==> src/rtl/pipe_hazard_ctrl.sv <==
// Pipeline hazard controller: scoreboard-based RAW/WAW-limit stalls, jump flush, illegal-opcode trap.
// Optional stall-cycle counter is built only when PIPE_HAZARD_STALL_CNT_EN is defined.
module pipe_hazard_ctrl (
    input  logic        clk,
    input  logic        rst,
    input  logic        id_valid,
    input  logic [1:0]  id_opcode,
    input  logic [3:0]  id_rs1,
    input  logic [3:0]  id_rs2,
    input  logic [3:0]  id_rd,
    input  logic        wb_valid,
    input  logic [3:0]  wb_rd,
    output logic        if_stall,
    output logic        id_bubble,
    output logic        flush,
    output logic        illegal_op,
    output logic [15:0] stall_count,
    output logic [1:0]  dbg_state
);

    typedef enum logic [1:0] {
        RUN   = 2'd0,
        STALL = 2'd1,
        FLUSH = 2'd2
    } state_e;

    localparam logic [1:0] OP_LI  = 2'b00;
    localparam logic [1:0] OP_SLL = 2'b01;
    localparam logic [1:0] OP_ILL = 2'b10;
    localparam logic [1:0] OP_JMP = 2'b11;

    state_e           state_q, state_d;
    logic [15:0][1:0] cnt_q, cnt_d;
    logic             illegal_q, illegal_d;

    logic is_write, is_read, is_illegal, in_flush;
    logic raw_rs1, raw_rs2, waw_rd;
    logic hazard, issue, bad_op;

    // ID is held by upstream whenever if_stall=1; both stall outputs are
    // combinational from the current ID contents and the scoreboard.
    always_comb begin
        is_write   = (id_opcode == OP_LI) || (id_opcode == OP_SLL);
        is_read    = (id_opcode == OP_SLL);
        is_illegal = (id_opcode == OP_ILL);
        in_flush   = (state_q == FLUSH);

        // A single outstanding write retiring this cycle is forwarded, so no stall.
        raw_rs1 = is_read && (id_rs1 != 4'd0) && (cnt_q[id_rs1] != 2'd0) &&
                  !((cnt_q[id_rs1] == 2'd1) && wb_valid && (wb_rd == id_rs1));
        raw_rs2 = is_read && (id_rs2 != 4'd0) && (cnt_q[id_rs2] != 2'd0) &&
                  !((cnt_q[id_rs2] == 2'd1) && wb_valid && (wb_rd == id_rs2));
        waw_rd  = is_write && (id_rd != 4'd0) && (cnt_q[id_rd] == 2'd3);

        hazard = id_valid && !in_flush && !is_illegal && (raw_rs1 || raw_rs2 || waw_rd);
        issue  = id_valid && !in_flush && !is_illegal && !hazard;
        bad_op = id_valid && !in_flush && is_illegal;
    end

    always_comb begin
        state_d = state_q;
        case (state_q)
            RUN, STALL: begin
                if (hazard)
                    state_d = STALL;
                else if (issue && (id_opcode == OP_JMP))
                    state_d = FLUSH;
                else
                    state_d = RUN;
            end
            FLUSH:   state_d = RUN;
            default: state_d = RUN;
        endcase
    end

    // Same-cycle issue and retire on one register cancel out.
    always_comb begin
        cnt_d = cnt_q;
        cnt_d[0] = 2'd0;
        for (int r = 1; r < 16; r++) begin
            logic inc, dec;
            inc = issue && is_write && (id_rd == r[3:0]);
            dec = wb_valid && (wb_rd == r[3:0]);
            if (inc && !dec)
                cnt_d[r] = cnt_q[r] + 2'd1;
            else if (dec && !inc && (cnt_q[r] != 2'd0))
                cnt_d[r] = cnt_q[r] - 2'd1;
        end
    end

    always_comb begin
        illegal_d = illegal_q | bad_op;
    end

    always_ff @(posedge clk or posedge rst) begin
        if (rst) begin
            state_q   <= RUN;
            cnt_q     <= '0;
            illegal_q <= 1'b0;
        end else begin
            state_q   <= state_d;
            cnt_q     <= cnt_d;
            illegal_q <= illegal_d;
        end
    end

    always_comb begin
        if_stall   = !rst && hazard;
        id_bubble  = !rst && (hazard || in_flush || bad_op);
        flush      = !rst && in_flush;
        illegal_op = illegal_q;
        dbg_state  = state_q;
    end

`ifdef PIPE_HAZARD_STALL_CNT_EN
    logic [15:0] stall_cnt_q, stall_cnt_d;

    always_comb begin
        stall_cnt_d = stall_cnt_q;
        if (if_stall && (stall_cnt_q != 16'hFFFF))
            stall_cnt_d = stall_cnt_q + 16'd1;
    end

    always_ff @(posedge clk or posedge rst) begin
        if (rst)
            stall_cnt_q <= 16'h0000;
        else
            stall_cnt_q <= stall_cnt_d;
    end

    assign stall_count = stall_cnt_q;
`else
    assign stall_count = 16'h0000;
`endif

endmodule

==> config.mk <==
export PLATFORM = asap7
export DESIGN_NAME = pipe_hazard_ctrl
export DESIGN_NICKNAME = d
export VERILOG_FILES = /design/src/rtl/pipe_hazard_ctrl.sv
export SDC_FILE = /design/constraint.sdc
export NUM_CORES = 1
export LEC_CHECK = 0
export BUFFER_PORTS_ARGS = -buffer_cell BUFx2_ASAP7_75t_R
export CAP_MARGIN = 20
export CELL_PAD_IN_SITES_DETAIL_PLACEMENT = 2
export CELL_PAD_IN_SITES_GLOBAL_PLACEMENT = 2
export CORE_AREA = 1 1 16.2 16.4
export CORNER = BC
export DETAILED_ROUTE_END_ITERATION = 7
export DIE_AREA = 0 0 17.2 17.4
export PLACE_DENSITY = 0.55
export SYNTH_ARGS = -nofsm -noshare
export SYNTH_HDL_FRONTEND = slang
export SYNTH_SLANG_ARGS = --single-unit
==> constraint.sdc <==
# times in ps, capacitances in fF
create_clock -name clk -period 760 [get_ports clk]
set_input_delay 38 -clock clk [delete_from_list [all_inputs] [get_ports clk]]
set_output_delay 38 -clock clk [all_outputs]
set_load 10 [all_outputs]
==> qor.yml, run 1 <==
placed_design:
  io_buffers: 27
  placed_cells: 646
  hpwlAfterDp_um: 1290
  pre_cts_slack_ps: 349
  gp_routability_congestion: 0.567
clock_network:
  cts.reportedPaths.clkPinSlew_ps: 18
  cts.path.max_buffers: 2
  cts_repair_resize_count: 0
  cts_htree_levels: 2
  cts_setup_buffers: 0
  clock_root_cell: "BUFx4_ASAP7_75t_R"
  post_cts_hold_fix_bufs: 0
  clk-insertion-delay-late_ps: 43
  cts-buffers-inserted: 5
  cts_tree: "done"
  tritoncts_num_sinks: 33
setup_path:
  worst-endpoint-arrival_ps: 403
  required_time_at_the_endpoint_of_the_critical_path_ps: 789
  worst-setup-path-type: "input pin to flop"
  worstSetupEndpointType: "flop"
  crit_fanout: 42
  setup.worst_path.start_class: "input pin"
routing:
  routed_wire_length_per_instance_um: 2.57
  detail_route.vias_per_cell: 7.01
  m3WireLength_um: 863
  detailroute.wirelength.m4_um: 51
  top_signal_layer_used: "M5"
  drt_first_iter_violations: 81
  drt-pass1-iter-count: 3
  route.detailed.drc: 0
  routed_wirelength_um: 1680
  wl_m2_um: 728
  vias: 4587
  final_antenna_net_count: 0
cells_and_area:
  final_layout_size_suffix_gt1_share_pct: 28.4
  instances_no_fill: 654
  area_growth_pct: 7.95
  antenna_cells_inserted: 0
  num-fill-cells: 1297
  final_nets: 563
timing:
  worstMarginPinSlew_ps: 132
  fin_crit_sh_pct: 49.2
  maxSlewViolCount: 0
  max_clock_freq_mhz: 2680
  finalSetupViolCount: 0
  post-route-worst-setup-slack_ps: 386
  setup_repair_after_global_routing_missed_its_margin: "false"
  totalNegativeSetupSlack_ps: 0
  post-route-min-period_ps: 374
  finalClockSkew_ps: 2.38
  maxSlewHeadroom_pct: 58.7
  finalHoldViolations: 0
global_route:
  grt_remaining_overflow: 0
  first_global_vias: 4419
  grt_max_degree: 43
  wire_length_of_the_first_global_routing_pass_um: 2520
  grt_use_total_pct: 6.81
synth:
  syn-cell-area_um2: 56.7
  yosysWarnings: 1
  ys.flop_type: "DFFASRHQNx1_ASAP7_75t_R"
  synthesis.area_per_instance_um2: 0.112
  ys_async_sr_fraction_pct: 100
  ys_seq_elements: 33
  yosys.cell_types.count: 36
  yosysSeqAreaShare_pct: 22.1
  synth_cells: 508
floorplan:
  io_pins: 44
  fp.coreArea_um2: 229
  vertical_die_dimension_um: 17.4
  dieArea_um2: 299
  floorplan.rows: 56
  dieWidth_um: 17.2
  starting_density_of_the_core_pct: 24.7
flow_run:
  cap_viol_max_count: 0
power_and_ir_drop:
  switchingPower_uw: 124
  irDropWorstVdd_v: 0.000818
  power_leakage_uw: 0.0345
  power_frac_comb_pct: 46.7
  power.switching_fraction_pct: 42.4
  power_frac_seq_pct: 32.5
  power_frac_clock_pct: 20.8
  p_int_uw: 168
  power.density_mw_per_mm2: 4780
status:
  outcome: "completed"
hold_path:
  hp-class: "input pin to flop"
[sequential cells by signal, indices dropped and copies added (netlist names)]
register    count
illegal_op      1
dbg_state       2
cnt_q          30
[layout make-up]
| type | count | area, um^2 | area share, % |
|---|---|---|---|
| clock buffer | 8 | 1.05 | 1.72 |
| tap | 112 | 3.27 | 5.34 |
| sequential | 33 | 12.5 | 20.5 |
| timing repair buffer | 28 | 2.23 | 3.65 |
| inverter | 58 | 2.55 | 4.17 |
| multi-input combinational | 366 | 37.4 | 61.2 |
| tie | 49 | 2.14 | 3.50 |
[per-layer routing]
| metal | vias to the layer above | global-route usage (%) |
|---|---|---|
| M1 | 1778 | - |
| M3 | 108 | 14.6 |
| M6 | 0 | 0 |
| M2 | 2669 | 15.5 |
| M7 | - | 0 |
| M5 | 0 | 1.40 |
| M4 | 32 | 1.37 |
[synth_stat cells (14+ instances only)]
| library cell | instances | area [um^2] |
|---|---|---|
| NAND2x1_ASAP7_75t_R | 51 | 4.46 |
| AND3x1_ASAP7_75t_R | 39 | 3.41 |
| OR3x1_ASAP7_75t_R | 33 | 2.89 |
| INVx1_ASAP7_75t_R | 57 | 2.49 |
| BUFx2_ASAP7_75t_R | 35 | 2.55 |
| OA22x2_ASAP7_75t_R | 14 | 2.04 |
| AO21x1_ASAP7_75t_R | 29 | 2.54 |
| NOR2x1_ASAP7_75t_R | 28 | 2.45 |
| OR4x1_ASAP7_75t_R | 22 | 2.25 |
| DFFASRHQNx1_ASAP7_75t_R | 33 | 12.5 |
| AND2x2_ASAP7_75t_R | 32 | 2.80 |
| OA211x2_ASAP7_75t_R | 33 | 3.85 |
| OA21x2_ASAP7_75t_R | 16 | 1.63 |
[placed cells by master, fill, tap and decap left out, types with 5 or more instances in the layout]
cell type / count
AND2x2_ASAP7_75t_R: 32
AND3x1_ASAP7_75t_R: 39
AND4x1_ASAP7_75t_R: 11
AO21x1_ASAP7_75t_R: 29
AOI211x1_ASAP7_75t_R: 6
BUFx2_ASAP7_75t_R: 28
BUFx4_ASAP7_75t_R: 5
DFFASRHQNx1_ASAP7_75t_R: 33
INVx1_ASAP7_75t_R: 57
NAND2x1_ASAP7_75t_R: 51
NAND3x1_ASAP7_75t_R: 6
NOR2x1_ASAP7_75t_R: 28
OA211x2_ASAP7_75t_R: 33
OA21x2_ASAP7_75t_R: 16
OA22x2_ASAP7_75t_R: 14
OAI22x1_ASAP7_75t_R: 9
OR2x2_ASAP7_75t_R: 11
OR3x1_ASAP7_75t_R: 33
OR4x1_ASAP7_75t_R: 22
TIEHIx1_ASAP7_75t_R: 33
TIELOx1_ASAP7_75t_R: 16
[path summary, 6_finish.rpt]
kind | slack [ps] | cells after the start | from | endpoint
hold / removal | 8 | 2 | id_opcode[0] | dbg_state[1]$_DFF_PP0_
hold reg to reg | 37 | 1 | illegal_op$_DFF_PP0_ | illegal_op$_DFF_PP0_
min in group asynchronous | 22 | 2 | rst | cnt_q[27]$_DFFE_PP0P_
max in group asynchronous | 677 | 3 | rst | cnt_q[4]$_DFFE_PP0P_
setup / recovery | 386 | 10 | id_rs1[0] | cnt_q[10]$_DFFE_PP0P_
setup reg to reg | 403 | 9 | cnt_q[10]$_DFFE_PP0P_ | cnt_q[10]$_DFFE_PP0P_
[stage by stage]
| stage | utilization [%] | hold WS (ps) | area, um^2 | total power, uW |
|---|---|---|---|---|
| floorplan | - | 35.9 | 58.7 | 221 |
| global placement | 26.1 | 37.4 | 59.9 | 232 |
| detailed placement | 26.2 | 37.6 | 60.1 | 234 |
| CTS | 26.7 | 5.33 | 61.2 | 295 |
| global route | 26.7 | 5.56 | 61.2 | 304 |
| finish | 26.7 | 7.67 | 61.2 | 292 |
[kinds of logic after synthesis]
group,after synthesis,share of synthesized area (%)
buffers and inverters,107,11.7
AOI/OAI and AO/OA,119,24.9
xor gates and xnor gates,8,2.26
other,2,0.154
DFF,33,22.1
and+or+nand+nor,239,38.9
[worst max-delay path: stages]
cell	delay [ps]
BUFx2_ASAP7_75t_R	40
XOR2x2_ASAP7_75t_R	38
OR5x1_ASAP7_75t_R	36
OA31x2_ASAP7_75t_R	21
AO221x1_ASAP7_75t_R	20
OA211x2_ASAP7_75t_R	25
OR3x2_ASAP7_75t_R	29
OR3x2_ASAP7_75t_R	70
OR4x1_ASAP7_75t_R	45
NAND3x1_ASAP7_75t_R	14
[power groups by stage]
stage                     Combinational [uW]  Sequential, uW  Clock [uW]
final                                    136            94.9        60.9
after global placement                   135            96.7           0
after CTS                                137            95.5        62.7
after floorplan                          137            84.1           0
after detailed placement                 137            96.9           0
after global routing                     143            96.9        64.5
Power figures use the tool's default switching activity.
==> run 2: changes to the inputs <==
Settings changed: ABC_AREA from default to 1, CORE_AREA 1 1 16.2 16.4 to 1 1 18.7 18.9, DIE_AREA 0 0 17.2 17.4 to 0 0 19.7 19.9, PLACE_DENSITY 0.55 to 0.53.
Clock period 760 ps to 360 ps, I/O delays scaled along.
==> qor.yml, run 2 <==
status:
  outcome: "completed"
routing:
  final_antenna_net_count: 0  # unchanged
  drt_first_iter_violations: 73  # -9.9%
  route.detailed.drc: 0  # unchanged
  detail_route.vias_per_cell: 6.77  # -3.5%
  vias: 5818  # +27%
  routed_wire_length_per_instance_um: 2.88  # +12%
  routed_wirelength_um: 2480  # +47%
  drt-pass1-iter-count: 4  # +1
setup_path:
  critical_path.most_common_cell: "OAI21x1_ASAP7_75t_R"
  worst_path_dominant_cell_family: "compound AO/OA/AOI/OAI gates"
  crit_fanout: 6  # -86%
  slowest_delay_ps: 57  # -14 ps
  setup.worst_path.start_class: "flop"
  crit_buf_inv: 3  # +2
  worst-endpoint-arrival_ps: 302  # -101 ps
  worst-setup-path-type: "flop to primary output"
  cp_cell_sequence: "INVx1, OAI21x1, NOR2x1, OAI21x1, INVx1, OAI21x1, AOI21x1, OAI21x1, AO21x1, NOR2x1, BUFx2"
  setup.reg_to_reg.worst_slack_ps: 41  # -362 ps
  worstSetupEndpointType: "primary output"
  critical-path-slowest-cell: "DFFASRHQNx1_ASAP7_75t_R"
  required_time_at_the_endpoint_of_the_critical_path_ps: 342  # -447 ps
synth:
  synth_cells: 670  # +32%
  synthDominantCellAreaShare_pct: 16.3  # -5.8 points
  yosys.cell_types.count: 38  # +5.6%
  synth_simple_gate_area_share_pct: 39.8  # +0.93 points
  ys_async_sr_fraction_pct: 100  # unchanged
  synthTopCellsByArea: "DFFASRHQNx1_ASAP7_75t_R, NAND2x1_ASAP7_75t_R, OAI21x1_ASAP7_75t_R"
  dominant_combinational_cell_family_by_area_after_synthesis: "simple AND/OR/NAND/NOR gates"
  synth_compound_area_share_pct: 28.4  # +3.5 points
  syn-cell-area_um2: 76.6  # +35%
  synth_adder_area_share_pct: 0  # unchanged
  synth.largest_area_cell: "DFFASRHQNx1_ASAP7_75t_R"
  yosysWarnings: 1  # unchanged
  ys_seq_elements: 33  # unchanged
  synth.cells.most_frequent: "INVx1_ASAP7_75t_R, NAND2x1_ASAP7_75t_R, OAI21x1_ASAP7_75t_R, AOI21x1_ASAP7_75t_R, NOR2x1_ASAP7_75t_R"
  yosysSeqAreaShare_pct: 16.3  # -5.8 points
  synthesis.area_per_instance_um2: 0.114  # +2.5%
  ys.flop_type: "DFFASRHQNx1_ASAP7_75t_R"
  yosysMostFrequentCell: "INVx1_ASAP7_75t_R"
  synthXorXnorAreaFrac_pct: 2.38  # +0.11 points
timing:
  finalClockSkew_ps: 3.24  # +0.862 ps
  maxSlewHeadroom_pct: 69.2  # +10 points
  finalHoldViolations: 0  # unchanged
  setup_repair_after_global_routing_missed_its_margin: "false"
  fin_crit_sh_pct: 88.9
  worstMarginPinSlew_ps: 98.5  # -33.6 ps
  totalNegativeSetupSlack_ps: 0  # unchanged
  max_clock_freq_mhz: 3130
  finalSetupViolCount: 0  # unchanged
  maxSlewViolCount: 0  # unchanged
  post-route-min-period_ps: 320
cells_and_area:
  largest_register_ffs: 30  # unchanged
  antenna_cells_inserted: 0  # unchanged
  final_nets: 749  # +33%
  top_register: "cnt_q"
  final_layout_size_suffix_gt1_share_pct: 16.1  # -12 points
  area_growth_pct: 8.62
  instances_no_fill: 860  # +31%
  mostFrequentLayoutCells: "INVx1_ASAP7_75t_R, NAND2x1_ASAP7_75t_R, OAI21x1_ASAP7_75t_R, NOR2x1_ASAP7_75t_R, AOI21x1_ASAP7_75t_R"
  mostFrequentLayoutCell: "INVx1_ASAP7_75t_R"
clock_network:
  tritoncts_num_sinks: 33  # unchanged
  cts.reportedPaths.clkPinSlew_ps: 18  # about the same
  clk-insertion-delay-late_ps: 44  # about the same
  cts.path.max_buffers: 2  # unchanged
  cts_tree: "done"
  cts_htree_levels: 2  # unchanged
  cts-buffers-inserted: 5  # unchanged
  clock_root_cell: "BUFx4_ASAP7_75t_R"
  cts_setup_buffers: 0  # unchanged
global_route:
  grt_use_total_pct: 7.87  # +1.1 points
  first_global_vias: 5852  # +32%
  grt_max_degree: 35  # -19%
  grt_remaining_overflow: 0  # unchanged
  wire_length_of_the_first_global_routing_pass_um: 3630  # +44%
placed_design:
  gp_routability_congestion: 0.595  # +5.0%
  io_buffers: 27  # unchanged
  placed_cells: 848  # +31%
  hpwlAfterDp_um: 2030  # +57%
hold_path:
  hp-class: "input pin to flop"
floorplan:
  floorplan.rows: 66  # +18%
  dieWidth_um: 19.7  # +15%
  fp.coreArea_um2: 315  # +37%
  starting_density_of_the_core_pct: 24.3  # -0.35 points
  vertical_die_dimension_um: 19.9  # +14%
  dieArea_um2: 392  # +31%
  io_pins: 44  # unchanged
power_and_ir_drop:
  power_leakage_uw: 0.0436  # +26%
  power.density_mw_per_mm2: 10900  # +130%
  irDropWorstVdd_v: 0.00168  # +110%
flow_run:
  cap_viol_max_count: 0  # unchanged
## run 2: cell types whose count changed in the layout (fill, tap and decap cells not counted), moves of 22 or more
cell	previous run	this run
NOR2x1_ASAP7_75t_R	28	65
AOI21x1_ASAP7_75t_R	2	65
AND3x1_ASAP7_75t_R	39	17
OR3x1_ASAP7_75t_R	33	1
OAI21x1_ASAP7_75t_R	1	66
NAND3x1_ASAP7_75t_R	6	37
OA211x2_ASAP7_75t_R	33	0
INVx1_ASAP7_75t_R	57	108
NAND2x1_ASAP7_75t_R	51	96
## run 2: power breakdown
group | switching (uW) | total (uW) | internal (uW)
registers | 76.5 | 269 | 193
logic | 346 | 505 | 159
clock network | 55.4 | 132 | 76.7
## run 2: area by class of cell
| cell class | count | area [um^2] |
|---|---|---|
| tie cells | 49 | 2.14 |
| well taps | 132 | 3.85 |
| clock buffers | 8 | 1.09 |
| multi-input cells | 469 | 54.1 |
| inverters | 117 | 5.42 |
| flip-flops and latches | 33 | 12.5 |
| fillers | 1717 | 231 |
| repair buffers | 52 | 4.10 |
## run 2: what timing repair did
item,4_1_cts,5_1_grt
hold endpoints to repair,3,0
hold buffers,4,0
endpoints found under the setup margin,0,0
gates resized for setup,0,0
## run 2: path summary, 6_finish.rpt
kind / start / endpoint / cells past startpoint
min in group asynchronous: rst / dbg_state[0]$_DFF_PP0_ / 4
worst max-delay path: cnt_q[24]$_DFFE_PP0P_ / if_stall / 11
worst min-delay path: id_opcode[0] / illegal_op$_DFF_PP0_ / 4
worst max register to register: cnt_q[24]$_DFFE_PP0P_ / cnt_q[30]$_DFFE_PP0P_ / 13
max in group asynchronous: rst / cnt_q[14]$_DFFE_PP0P_ / 4
worst min register to register: illegal_op$_DFF_PP0_ / illegal_op$_DFF_PP0_ / 1
## run 2: through the flow
stage               cell area, um^2  power (uW)  worst slack [ps]  hold slack [ps]  utilization [%]
floorplan                      78.7         679              83.2             18.0                -
global placement               81.8         776              47.4             36.1             26.0
detailed placement             81.8         781              42.2             36.1             26.0
CTS                            83.2         915              35.2             5.08             26.4
global route                   83.2         945              23.2             5.63             26.4
finish                         83.2         906              40.1             6.78             26.4
## run 2: cells by family after synthesis
kind of cell | count (synthesis)
other | 2
flip-flops | 33
AND/OR/NAND/NOR | 271
buffers and inverters | 166
AO/OA/AOI/OAI | 187
XOR/XNOR | 11
## run 2: worst reg2reg max path: cells and delay by family, from the launching register on
family	cells	stage delay, ps
buffers and inverters	2	54
AND/OR/NAND/NOR	6	133
flip-flops	1	57
AO/OA/AOI/OAI	5	63
## run 2: routing by layer
metal | GRT usage [%] | wire length (um) | share of wire [%]
M2 | 17.8 | 1070 | 43
M3 | 17.1 | 1280 | 52
M4 | 1.34 | 75 | 3.0
M5 | 1.48 | 51 | 2.1
M6 | 0 | 0 | 0
M7 | 0 | 0 | 0
==> run 3: changes to the inputs <==
Settings changed: ABC_AREA 1 to 0, BUFFER_PORTS_ARGS -buffer_cell BUFx2_ASAP7_75t_R to default, CORE_AREA 1 1 18.7 18.9 to 1 1 16.2 16.4, DIE_AREA 0 0 19.7 19.9 to 0 0 17.2 17.4, DONT_BUFFER_PORTS from default to 1, PLACE_DENSITY 0.53 to 0.52.
==> qor.yml, run 3 (synthesis results as in run 1) <==
power_and_ir_drop:
  irDropWorstVdd_v: 0.00183  # +9.1%
  power.density_mw_per_mm2: 9490  # -13%
  power_leakage_uw: 0.0337  # -23%
setup_path:
  worstSetupEndpointType: "primary output"
  worstReg2RegStart: "cnt_q[8]$_DFFE_PP0P_"
  worst-setup-path-type: "flop to primary output"
  rr_endpoint: "cnt_q[16]$_DFFE_PP0P_"
  worstRegToRegCells: 10  # -3
  setup.reg_to_reg.worst_slack_ps: 39  # -2 ps
  setup.worst_path.start_class: "flop"
  worst-endpoint-arrival_ps: 316  # +14 ps
  required_time_at_the_endpoint_of_the_critical_path_ps: 342  # about the same
  crit_fanout: 9  # +3
cells_and_area:
  postLayoutCoreUtil_pct: 26.2  # -0.26 points
  final_layout_size_suffix_gt1_share_pct: 27.1  # +11 points
  largest_register_ffs: 30  # unchanged
  final_nets: 554  # -26%
  mostFrequentLayoutCells: "INVx1_ASAP7_75t_R, NAND2x1_ASAP7_75t_R, AND3x1_ASAP7_75t_R"
  antenna_cells_inserted: 0  # unchanged
  num-fill-cells: 1280  # -25%
  fin_area_um2: 60.1  # -28%
  top_register: "cnt_q"
  mostFrequentLayoutCell: "INVx1_ASAP7_75t_R"
  area_growth_pct: 6.05
floorplan:
  floorplan.rows: 56  # -15%
  dieArea_um2: 299  # -24%
  fp.coreArea_um2: 229  # -27%
  starting_density_of_the_core_pct: 24.7  # +0.35 points
  io_pins: 44  # unchanged
  vertical_die_dimension_um: 17.4  # -13%
  dieWidth_um: 17.2  # -13%
timing:
  fin_crit_sh_pct: 92.8  # +3.9 points
  post-route-min-period_ps: 334  # +14.0 ps
  max_clock_freq_mhz: 2990  # -4.2%
  finalSetupViolCount: 0  # unchanged
  post-route-worst-setup-slack_ps: 26.1  # -14.0 ps
  finalClockSkew_ps: 3.67  # +0.430 ps
  totalNegativeSetupSlack_ps: 0  # unchanged
  maxSlewViolCount: 0  # unchanged
  worstMarginPinSlew_ps: 88.4  # -10.1 ps
  finalHoldViolations: 0  # unchanged
  maxSlewHeadroom_pct: 72.4  # +3.2 points
  setup_repair_after_global_routing_missed_its_margin: "false"
clock_network:
  tritoncts_num_sinks: 33  # unchanged
  cts.path.max_buffers: 2  # unchanged
  cts_setup_buffers: 0  # unchanged
  clk-insertion-delay-late_ps: 44  # about the same
  cts.reportedPaths.clkPinSlew_ps: 19  # about the same
  clock_root_cell: "BUFx4_ASAP7_75t_R"
  cts_htree_levels: 2  # unchanged
  cts_tree: "done"
  cts-buffers-inserted: 5  # unchanged
routing:
  detail_route.vias_per_cell: 7.32  # +8.3%
  final_antenna_net_count: 0  # unchanged
  drt_first_iter_violations: 81  # +11%
  routed_wire_length_per_instance_um: 2.76  # -4.1%
  drt-pass1-iter-count: 4  # unchanged
  route.detailed.drc: 0  # unchanged
  vias: 4717  # -19%
  routed_wirelength_um: 1780  # -28%
global_route:
  first_global_vias: 4527  # -23%
  grt_remaining_overflow: 0  # unchanged
  grt_use_total_pct: 7.25  # -0.62 points
  wire_length_of_the_first_global_routing_pass_um: 2660  # -27%
  grt_max_degree: 35  # unchanged
flow_run:
  cap_viol_max_count: 0  # unchanged
placed_design:
  gp_routability_congestion: 0.547  # -8.1%
  hpwlAfterDp_um: 1300  # -36%
  detailed_place.area_um2: 58.2  # -29%
  io_buffers: 0  # -100%
  pre_cts_slack_ps: 40.2  # -2.02 ps
status:
  outcome: "completed"
hold_path:
  min_path_cells: 3  # -1
  hold_start: "id_rd[0]"
  timing.hold.worst_endpoint: "cnt_q[17]$_DFFE_PP0P_"
  hp-class: "input pin to flop"
[run 3: changes by cell type in the layout (fill, tap and decap cells not counted), moves of 21 or more]
cell                 previous run  this run
OR3x1_ASAP7_75t_R               1        33
NAND2x1_ASAP7_75t_R            96        51
NAND3x1_ASAP7_75t_R            37         6
OAI21x1_ASAP7_75t_R            66         1
NOR2x1_ASAP7_75t_R             65        28
INVx1_ASAP7_75t_R             108        57
OA211x2_ASAP7_75t_R             0        33
AND3x1_ASAP7_75t_R             17        39
OR4x1_ASAP7_75t_R               1        22
AOI21x1_ASAP7_75t_R            65         2
[run 3: cell type report]
type                            instances  area (um^2)  area share (%)
Timing Repair Buffer                   19         1.44            2.40
Tie cell                               49         2.14            3.57
Tap cell                              112         3.27            5.44
Clock buffer                            7        0.758            1.26
Inverter                               58         2.55            4.25
Multi-Input combinational cell        366         37.4            62.3
Sequential cell                        33         12.5            20.8
[run 3: worst max-delay path, cell delays in order (launching register included)]
cell and delay (ps):
DFFASRHQNx1_ASAP7_75t_R 68, AND2x2_ASAP7_75t_R 27, AO21x1_ASAP7_75t_R 18, NAND2x1_ASAP7_75t_R 9, AND4x1_ASAP7_75t_R 22, OR4x1_ASAP7_75t_R 13
AND4x1_ASAP7_75t_R 34, NOR2x1_ASAP7_75t_R 19, OR4x1_ASAP7_75t_R 28, INVx1_ASAP7_75t_R 31
[run 3: what timing repair did]
| action | 4_1_cts | 5_1_grt |
|---|---|---|
| hold buffers | 14 | 1 |
| resized for setup | 0 | 0 |
| endpoints found under the hold margin | 45 | 2 |
[run 3: worst max-delay path by stage]
stage / from / endpoint / slack (ps) / depth (start not counted)
2_1_floorplan: cnt_q[2]$_DFFE_PP0P_ / cnt_q[22]$_DFFE_PP0P_ / 71 / 10
3_3_place_gp: cnt_q[8]$_DFFE_PP0P_ / cnt_q[16]$_DFFE_PP0P_ / 43 / 10
3_5_place_dp: cnt_q[8]$_DFFE_PP0P_ / cnt_q[16]$_DFFE_PP0P_ / 40 / 10
4_1_cts: cnt_q[22]$_DFFE_PP0P_ / if_stall / 27 / 9
5_1_grt: cnt_q[22]$_DFFE_PP0P_ / if_stall / 14 / 9
6_report: cnt_q[22]$_DFFE_PP0P_ / if_stall / 26 / 9
[run 3: through the flow]
stage               hold WS, ps  total power, uW  std cells
floorplan                  17.3              466        555
global placement           18.6              465        622
detailed placement         18.4              468        622
CTS                       0.188              575        643
global route              0.397              595        644
finish                     1.11              570        644
[run 3: power breakdown]
part / internal, uW / switching, uW / total [uW]
Clock: 49.3 / 51.2 / 101
Sequential: 144 / 56.1 / 200
Combinational: 135 / 134 / 270
Total: 328 / 242 / 570
[run 3: per-layer routing]
metal / global-route usage, % / wire, um / vias up
M2: 16.6 / 746 / 2751
M3: 15.1 / 889 / 176
M4: 1.74 / 100 / 31
M7: 0 / 0 / -
M5: 1.53 / 43 / 0
M6: 0 / 0 / 0
M1: - / - / 1759
